File: src/rtl/instruction_fetch_stage.sv
// IF stage: owns the PC, addresses the combinational instruction ROM and registers the returned word into IF/ID.
// Latency 1 cycle (address A -> IF/ID next edge); stall freezes PC and IF/ID, a branch reloads PC and flushes IF/ID.
module instruction_fetch_stage #(
  parameter logic [31:0] RESET_PC  = 32'd0,
  parameter logic [31:0] PC_STEP   = 32'd1,
  parameter logic [31:0] NOP_INSTR = 32'hE2800000
) (
  input  logic        clk,
  input  logic        rst,
  input  logic        stall,
  input  logic        branch_taken,
  input  logic [31:0] branch_target,
  output logic [31:0] imem_address,
  input  logic [31:0] imem_instruction,
  output logic [31:0] if_id_pc,
  output logic [31:0] if_id_instruction,
  output logic        if_id_valid,
  output logic [31:0] fetch_count
);

  logic [31:0] pc;
  logic [31:0] pc_plus_step;

  assign imem_address = pc;
  // Modulo-2^32 increment; the wrap from all-ones to zero is intentional.
  assign pc_plus_step = pc + PC_STEP;

  always_ff @(posedge clk) begin
    if (rst) begin
      pc                <= RESET_PC;
      if_id_pc          <= 32'd0;
      if_id_instruction <= NOP_INSTR;
      if_id_valid       <= 1'b0;
      fetch_count       <= 32'd0;
    end else if (branch_taken) begin
      // The word fetched this cycle is wrong-path: drop it and insert a bubble.
      pc                <= branch_target;
      if_id_pc          <= 32'd0;
      if_id_instruction <= NOP_INSTR;
      if_id_valid       <= 1'b0;
    end else if (!stall) begin
      pc                <= pc_plus_step;
      if_id_pc          <= pc_plus_step;
      if_id_instruction <= imem_instruction;
      if_id_valid       <= 1'b1;
      fetch_count       <= fetch_count + 32'd1;
    end
  end

endmodule

File: config.mk
export PLATFORM = ihp-sg13g2
export DESIGN_NAME = instruction_fetch_stage
export DESIGN_NICKNAME = d
export VERILOG_FILES = /design/src/rtl/instruction_fetch_stage.sv
export SDC_FILE = /design/constraint.sdc
export NUM_CORES = 1
export LEC_CHECK = 0
export ABC_AREA = 1
export ABC_CLOCK_PERIOD_IN_PS = 3900
export BUFFER_PORTS_ARGS = -buffer_cell sg13g2_buf_2
export CORE_UTILIZATION = 45
export CTS_CLUSTER_SIZE = 7
export DETAILED_ROUTE_END_ITERATION = 16
export PLACE_DENSITY = 0.72
export SETUP_SLACK_MARGIN = 0.3
export SLEW_MARGIN = 20
export SYNTH_ARGS = -nofsm -noshare
export SYNTH_HDL_FRONTEND = slang
export SYNTH_SLANG_ARGS = --single-unit
File: constraint.sdc
create_clock -name clk -period 3.9 [get_ports clk]
set_input_delay 0.78 -clock clk [delete_from_list [all_inputs] [get_ports clk]]
set_output_delay 0.78 -clock clk [all_outputs]
set_load 0.01 [all_outputs]
# Word level (Yosys, flattened, before mapping)
# Cells that the tools add are included.
# totals
ff_bits	129
latch_bits	0
mem_bits_rw	0
romBits	0
output_inout_bits	129
elab_cells	14
mem_count	0
# classes
add_sub_neg	2
n_mul	0
div_mod_pow	0
n_lt_le_gt_ge	0
n_eq_ne	1
n_shift	0
n_mux	2
bitwise	2
reduce_logical	2
# op_table
cell	n
32-bit by 1-bit adder with 32-bit output, second input constant	2
32-bit 2-to-1 mux	2
2-bit by 1-bit != test with 1-bit output, second input constant	1
1-bit NOT	2
2-bit AND reduction	1
2-bit OR reduction	1

# Longest topological paths before layout
# Gate-level depths: netlist of run 1.
# depth
word_depth	3
mapped_depth	22
mapped_depth_nobuf	21

# Worst setup path after synthesis of run 1
# OpenSTA, ideal clock, no wires.
# synth_path
kind	input-to-reg
startpoint	input branch_taken
endpoint	register fetch_count[26]
setup_ns	0.130
arrival_ns	2.830
path_slack_ns	0.940
stages	22
path_buffers	2
cell_sequence	buf_2 nor2_1 buf_2 nand2_1 nor2b_2 nand2_1 nor2_2 nand3_1 nor2b_1 nand2_1 nor2_2 nand2_1 nor2_2 nand3_1 nor3_1 nand3_1 nor3_2 nand3_1 nor2_1 and2_1 nor2_1 nor3_1
# synth_lines
element	line_no	rtl
from (decl)	11	input logic branch_taken,
to (signal assigned)	46	fetch_count <= fetch_count + 32'd1;
to (decl)	18	output logic [31:0] fetch_count

# Worst setup path after layout of run 1
# layout_path
startpoint	register pc[0] (netlist: imem_address[0])
endpoint	register pc[30] (netlist: imem_address[30])
# layout_via
elab_chain_len	3
# layout_rtl
element	line_no	rtl
from (decl)	21	logic [31:0] pc;
from (signal assigned)	37	pc <= branch_target;
from (signal assigned)	42	pc <= pc_plus_step;
32-bit by 1-bit adder with 32-bit output	26	assign pc_plus_step = pc + PC_STEP;
32-bit 2-to-1 mux	41	end else if (!stall) begin
32-bit 2-to-1 mux	35	end else if (branch_taken) begin
# Every way passes these cells. The select of a mux whose other input is x is not followed.
# A chain may end at the register's enable or synchronous reset.

==> results of run 1 <==
## layout make-up
| class | count | share of cell area [%] |
|---|---|---|
| Sequential cell | 129 | 40.9 |
| Multi-Input combinational cell | 424 | 25.4 |
| Timing Repair Buffer | 251 | 14.1 |
| Clock buffer | 49 | 9.74 |
| Tie cell | 129 | 6.07 |
| Inverter | 105 | 3.70 |
| Clock inverter | 1 | 0.0353 |
## cell usage in the layout, fill, tap and decap left out, types with 24 or more instances in the layout
master and count:
buf_1 55, tiehi 129, nand3_1 24, buf_8 33, buf_2 196, a22oi_1 32, inv_1 106, dfrbpq_1 129
nor3_1 38, a21oi_1 95, nor2_1 47, o21ai_1 63, nand2_1 64
## power breakdown
| part | switching [mW] | total (mW) | internal (mW) |
|---|---|---|---|
| Sequential | 0.0244 | 1.87 | 1.84 |
| Clock | 0.493 | 1.71 | 1.21 |
| Combinational | 0.111 | 0.183 | 0.0725 |
| Total | 0.628 | 3.76 | 3.13 |
## sequential cells by signal, indices dropped and copies added, names as in the netlist
name / flops
fetch_count: 32
if_id_instruction: 32
if_id_pc: 32
imem_address: 32
if_id_valid: 1
## stage by stage
stage | util, % | total power [mW] | setup WS (ns) | hold WS (ns)
3_3_place_gp | 57.2 | 2.06 | 0.699 | 0.281
4_1_cts | 63.5 | 3.77 | 0.879 | 0.289
2_1_floorplan | - | 1.97 | 0.940 | 0.295
3_5_place_dp | 57.2 | 2.06 | 0.607 | 0.282
6_report | 63.5 | 3.76 | 0.909 | 0.287
5_1_grt | 63.5 | 3.87 | 0.447 | 0.309
## per-layer routing
| metal | track usage [%] | share of wire, % |
|---|---|---|
| Metal5 | 0 | 0 |
| Metal4 | 0 | 1.8 |
| Metal3 | 14.8 | 45 |
| Metal2 | 22.0 | 53 |
## worst min path at each step
stage,endpoint,depth (start not counted)
after global routing,if_id_instruction[27],2
after floorplan,if_id_instruction[15],2
after CTS,if_id_instruction[15],2
final,if_id_instruction[27],2
after global placement,if_id_instruction[27],2
after detailed placement,if_id_instruction[15],2
## critical path, stage by stage, from the launching register on
cell and delay, ns:
dfrbpq_1 0.24, nand3_1 0.17, nor3_2 0.18, nand4_1 0.23
nor3_2 0.20, nand4_1 0.25, nor3_2 0.22, nand4_1 0.25
nor3_2 0.19, nand4_1 0.28, nor3_2 0.23, nand3_1 0.17
nand2_1 0.08, nand3_1 0.11, a21oi_2 0.07
## logic make-up after synthesis
kind of cell	after synthesis	synth area share, %
and+or+nand+nor	211	16.2
AOI/OAI and AO/OA	192	16.2
buffers and inverters	145	7.94
DFF	129	56.8
xor gates and xnor gates	21	2.74
other	1	0.0652
==> impl_metrics.csv, run 1 <==
group,metric,value,unit
status,status,"finished with violations",
synth,yosysTopAreaCellShare,56.8,%
floorplanning,die-area,37000,um2
floorplanning,pin_count,197,
power_and_ir_drop,powerDensity,243,nW/um2
placed_design,gp_congestion,0.519,
finish,n_antenna_cell,0,
clock_tree,htree_num_levels,5,
floorplanning,taps,0,
finish,nFillCells,1262,
placed_design,placed_cell_area,13900,um2
placed_design,io_buffers,196,
synth,ys_top_cells_by_area,"dfrbpq_1 (57%), a21oi_1 (7.7%), inv_1 (5.1%), o21ai_1 (5.1%), nand2_1 (4.2%)",
timing,rsz0062_at_grt,"no",
global_route,grtUsageTotal,9.03,%
power_and_ir_drop,ir_drop,8.73,mV
status,violations,"fanout limit",
worst_setup_path,timing.critical_path.to,"imem_address[30]",
routing,wl_metal4,438,um
finish,seq_area,6320,um2
worst_setup_path,cp-start-kind,"flop",
worst_setup_path,end_kind,"flop",
floorplanning,dieHeight,192,um
global_route,grt_max_degree,17,
worst_setup_path,crit_fanout,6,
clock_tree,cts_max_path_buffers,3,
clock_tree,ctsHoldBuffers,0,
synth,synth_most_common_cell,"dfrbpq_1",
global_route,overflow,0,
routing,wl_metal2,13200,um
timing,min_period,2.99,ns
timing,hold_viol,0,
power_and_ir_drop,power_leakage,647,nW
synth,synth.avg_cell_area,15.9,um2
worst_setup_path,cp_data_arrival_time,3.23,ns
clock_tree,cts_made_buffers,49,
global_route,first_global_vias,5870,
routing,routed-wl-metal3,11400,um
timing,finClkSkew,0.00544,ns
routing,drc,0,
floorplanning,core,24300,um2
synth,syn_area,11100,um2
finish,stdcell_count,1088,
floorplanning,die_w,192,um
clock_tree,cts-resized-gates,0,
global_route,grt_pass1_wl,38000,um
finish,multi_input_area,3920,um2
finish,syn_to_final_growth,38.7,%
worst_setup_path,cp_data_required_time,4.14,ns
worst_setup_path,cp-startpoint,"imem_address[0]",
synth,ys_ff_latch,129,
synth,ys.warnings.count,1,
routing,routed_wl,25000,um
timing,setup_violations,0,
synth,synth.distinct_cells,28,
routing,num_vias,5616,
min_path,hold_class,"reg -> reg",
finish,final_cell_area,15400,um2
worst_setup_path,critPathKind,"reg -> reg",
timing,setup-tns-final,0,ns
worst_setup_path,r2r-start,"imem_address[0]",
clock_tree,clock-sinks,129,
routing,wl_per_cell,22.9,um
routing,first_iter_violations,227,
worst_setup_path,rrSetupSlack,0.91,ns
synth,synth_common_cells,"dfrbpq_1 (129), inv_1 (105), a21oi_1 (95)",
worst_setup_path,regToRegEndpoint,"imem_address[30]",
placed_design,place_inst,1038,
synth,yosys.area.top_type,"dfrbpq_1",
synth,yosys_most_used_dff,"dfrbpq_1",
min_path,min_from,"if_id_instruction[27]",
synth,netlist_instances,699,
routing,via_per_inst,5.16,
timing,drv_fanout,1,
synth,synth_seq_area_share,56.8,%
timing,slew_violations,0,
clock_tree,path_clk_slew,0.02,ns
finish,layout-drive-gt1-share,23.7,%
clock_tree,cts_tree,"done",
clock_tree,postCtsSetupBuffers,0,
timing,tightest_slew,0.355,ns
global_route,grt_antenna_before_repair,0,
finish,fin_nets,1157,
timing,min_period_over_period,76.7,%
timing,maxSlewHeadroom,85.8,%
placed_design,dpl.hpwl,19800,um
timing,fmax,334,MHz
clock_tree,clock_latency,0.37,ns
routing,dr.pass1.iters,4,
floorplanning,row_count,41,
worst_setup_path,r2r.worst_path.cells,14,
clock_tree,root_buffer,"buf_8",
flow_run,drv_cap,0,
routing,ant_nets,0,
floorplanning,start_util,45.8,%
Power figures use the tool's default switching activity.
==> run 2: changes to the inputs <==
--- a/config.mk
+++ b/config.mk
@@ -6,12 +6,12 @@
 export NUM_CORES = 1
 export LEC_CHECK = 0
 export ABC_AREA = 1
-export ABC_CLOCK_PERIOD_IN_PS = 3900
+export ABC_CLOCK_PERIOD_IN_PS = 2750
 export BUFFER_PORTS_ARGS = -buffer_cell sg13g2_buf_2
 export CORE_UTILIZATION = 45
 export CTS_CLUSTER_SIZE = 7
 export DETAILED_ROUTE_END_ITERATION = 16
-export PLACE_DENSITY = 0.72
+export PLACE_DENSITY = 0.74
 export SETUP_SLACK_MARGIN = 0.3
 export SLEW_MARGIN = 20
 export SYNTH_ARGS = -nofsm -noshare
==> constraint.sdc (replaced) <==
create_clock -name clk -period 2.75 [get_ports clk]
set_input_delay 0.55 -clock clk [delete_from_list [all_inputs] [get_ports clk]]
set_output_delay 0.55 -clock clk [all_outputs]
set_load 0.01 [all_outputs]
==> impl_metrics.csv, run 2 (synthesized netlist as in run 1, its figures left out) <==
group,metric,value,unit
worst_setup_path,cp_num_buf_inv,1,
global_route,first_global_vias,5895,
timing,min_period,2.47,ns
timing,hold_viol,0,
global_route,grt_antenna_before_repair,0,
timing,finClkSkew,0.00685,ns
power_and_ir_drop,pwr-share-clk,45.4,%
routing,dr.pass1.iters,4,
power_and_ir_drop,swShare,16.7,%
worst_setup_path,crit_path_max_incr_delay,0.20,ns
floorplanning,taps,0,
worst_setup_path,r2r.worst_path.cells,21,
finish,fin_nets,1201,
clock_tree,cts_max_path_buffers,3,
worst_setup_path,cp-startpoint,"fetch_count[0]",
min_path,min_path_cells,2,
power_and_ir_drop,power_frac_comb,5.0,%
timing,setup_violations,0,
floorplanning,die_w,192,um
global_route,overflow,0,
power_and_ir_drop,power_leakage,627,nW
routing,wl_per_cell,23.4,um
finish,stdcell_count,1133,
worst_setup_path,regToRegEndpoint,"fetch_count[27]",
timing,rsz0062_at_grt,"yes",
clock_tree,clock_latency,0.37,ns
status,violations,"fanout limit",
worst_setup_path,critPathKind,"reg -> reg",
worst_setup_path,path_common_cell,"nand3_1",
floorplanning,dieHeight,192,um
floorplanning,row_count,41,
finish,fin_util,65.2,%
floorplanning,core,24300,um2
timing,tightest_slew,0.398,ns
floorplanning,start_util,45.8,%
routing,first_iter_violations,281,
power_and_ir_drop,pwr-share-seq,49.7,%
routing,ant_nets,0,
global_route,grt_pass1_wl,39700,um
global_route,grtUsageTotal,9.43,%
min_path,hold-path-endpoint,"if_id_pc[0]",
clock_tree,cts_tree,"done",
timing,fmax,405,MHz
clock_tree,path_clk_slew,0.02,ns
routing,num_vias,5891,
worst_setup_path,end_kind,"flop",
placed_design,place_inst,1042,
timing,setup-tns-final,0,ns
clock_tree,root_buffer,"buf_8",
clock_tree,htree_num_levels,5,
power_and_ir_drop,switchingPower,0.888,mW
finish,syn_to_final_growth,42.4,%
min_path,hold_class,"reg -> reg",
finish,mostFrequentLayoutCells,"buf_2 (199), tiehi (129), dfrbpq_1 (123)",
power_and_ir_drop,ir_drop,3.53,mV
worst_setup_path,critPathTopFamily,"simple AND/OR/NAND/NOR gates",
placed_design,dpl.hpwl,20500,um
clock_tree,cts_made_buffers,49,
clock_tree,ctsHoldBuffers,0,
status,status,"finished with violations",
worst_setup_path,cp-start-kind,"flop",
timing,drv_fanout,1,
clock_tree,clock-sinks,129,
placed_design,io_buffers,196,
worst_setup_path,path_cells,"nand3_1 -> nor2b_2 -> nand2_2 -> nor2b_2 -> nand2_2 -> nor2_2 -> nand3_1 -> nor2b_1 -> nand2_2 -> nor2_2 -> nand2_2 -> nor2_2 -> nand3_1 -> nor3_2 -> nand3_1 -> nor3_2 -> nand3_1 -> nor3_2 -> buf_1 -> nor2_2 -> nor3_2",
routing,via_per_inst,5.20,
worst_setup_path,cp_data_arrival_time,2.71,ns
finish,final_common_cell,"buf_2",
worst_setup_path,crit_fanout,5,
flow_run,drv_cap,0,
worst_setup_path,rrSetupSlack,0.28,ns
timing,maxSlewHeadroom,84.1,%
timing,holdWs,0.289,ns
timing,min_period_over_period,89.7,%
power_and_ir_drop,powerDensity,336,nW/um2
worst_setup_path,cp_slowest_cell,"dfrbpq_2",
worst_setup_path,cp_data_required_time,2.99,ns
worst_setup_path,r2r-start,"fetch_count[0]",
timing,slew_violations,0,
finish,layout-drive-gt1-share,25.0,%
routing,drc,0,
power_and_ir_drop,p_int,4.44,mW
routing,routed_wl,26500,um
finish,n_antenna_cell,0,
global_route,grt_max_degree,17,
min_path,min_from,"if_id_pc[0]",
floorplanning,die-area,37000,um2
placed_design,gp_congestion,0.529,
floorplanning,pin_count,197,
## run 2: changes by cell type in the layout (fill, tap and decap cells not counted), moves of 3 or more
| cell | change |
|---|---|
| buf_1 | +42 |
| dfrbpq_1 | -6 |
| dfrbpq_2 | +6 |
| nand2_1 | -5 |
| nand2_2 | +5 |
| nor2_1 | -5 |
| nor2_2 | +5 |
| nor3_1 | -4 |
| nor3_2 | +4 |
| buf_2 | +3 |
## run 2: power groups by stage
stage                     clock (mW)  sequential (mW)  combinational [mW]
final                           2.42             2.65               0.265
after global routing            2.54             2.65               0.297
after CTS                       2.44             2.65               0.263
after detailed placement           0             2.67               0.261
after global placement             0             2.66               0.258
after floorplan                    0             2.67               0.130
## run 2: final cells by class
cell class	count	area (um2)
inverters	105	573
repair buffers	295	2500
multi-input cells	424	3990
tie cells	129	936
clock inverters	1	5.44
clock buffers	50	1510
flip-flops and latches	129	6330
fillers	1267	8480
## run 2: timing repair
action / 4_1_cts / 5_1_grt
setup buffers: 13 / 27
setup endpoints to repair: 20 / 21
gates resized for setup: 1 / 15
hold endpoints to repair: 0 / 0
pin swaps: 9 / 26
## run 2: worst max path at each step
| stage | endpoint | slack [ns] | cells after the start |
|---|---|---|---|
| after floorplan | fetch_count[26] | 0.15 | 22 |
| after global placement | imem_address[30] | 0.03 | 14 |
| after detailed placement | imem_address[29] | -0.10 | 14 |
| after CTS | fetch_count[29] | 0.31 | 20 |
| after global routing | fetch_count[28] | 0.05 | 21 |
| final | fetch_count[27] | 0.28 | 21 |
## run 2: through the flow
| stage | cell area, um2 | setup WS [ns] | power [mW] |
|---|---|---|---|
| after floorplan | 12100 | 0.149 | 2.80 |
| after global placement | 14000 | 0.0300 | 2.92 |
| after detailed placement | 14000 | -0.104 | 2.93 |
| after CTS | 15600 | 0.306 | 5.35 |
| after global routing | 15800 | 0.0473 | 5.49 |
| final | 15800 | 0.283 | 5.33 |
## run 2: tightest hold or removal path, cell delays in order, from the launching register on
cell,delay (ns)
dfrbpq_1,0.17
nand3_1,0.04
nand2_1,0.04
## run 2: metal layers
| metal | up-vias | track usage (%) | wire [um] |
|---|---|---|---|
| Metal2 | 2619 | 23.9 | 14300 |
| Metal3 | 93 | 14.7 | 11700 |
| Metal4 | 0 | 0 | 521 |
| Metal1 | 3179 | - | - |
| Metal5 | - | 0 | 0 |
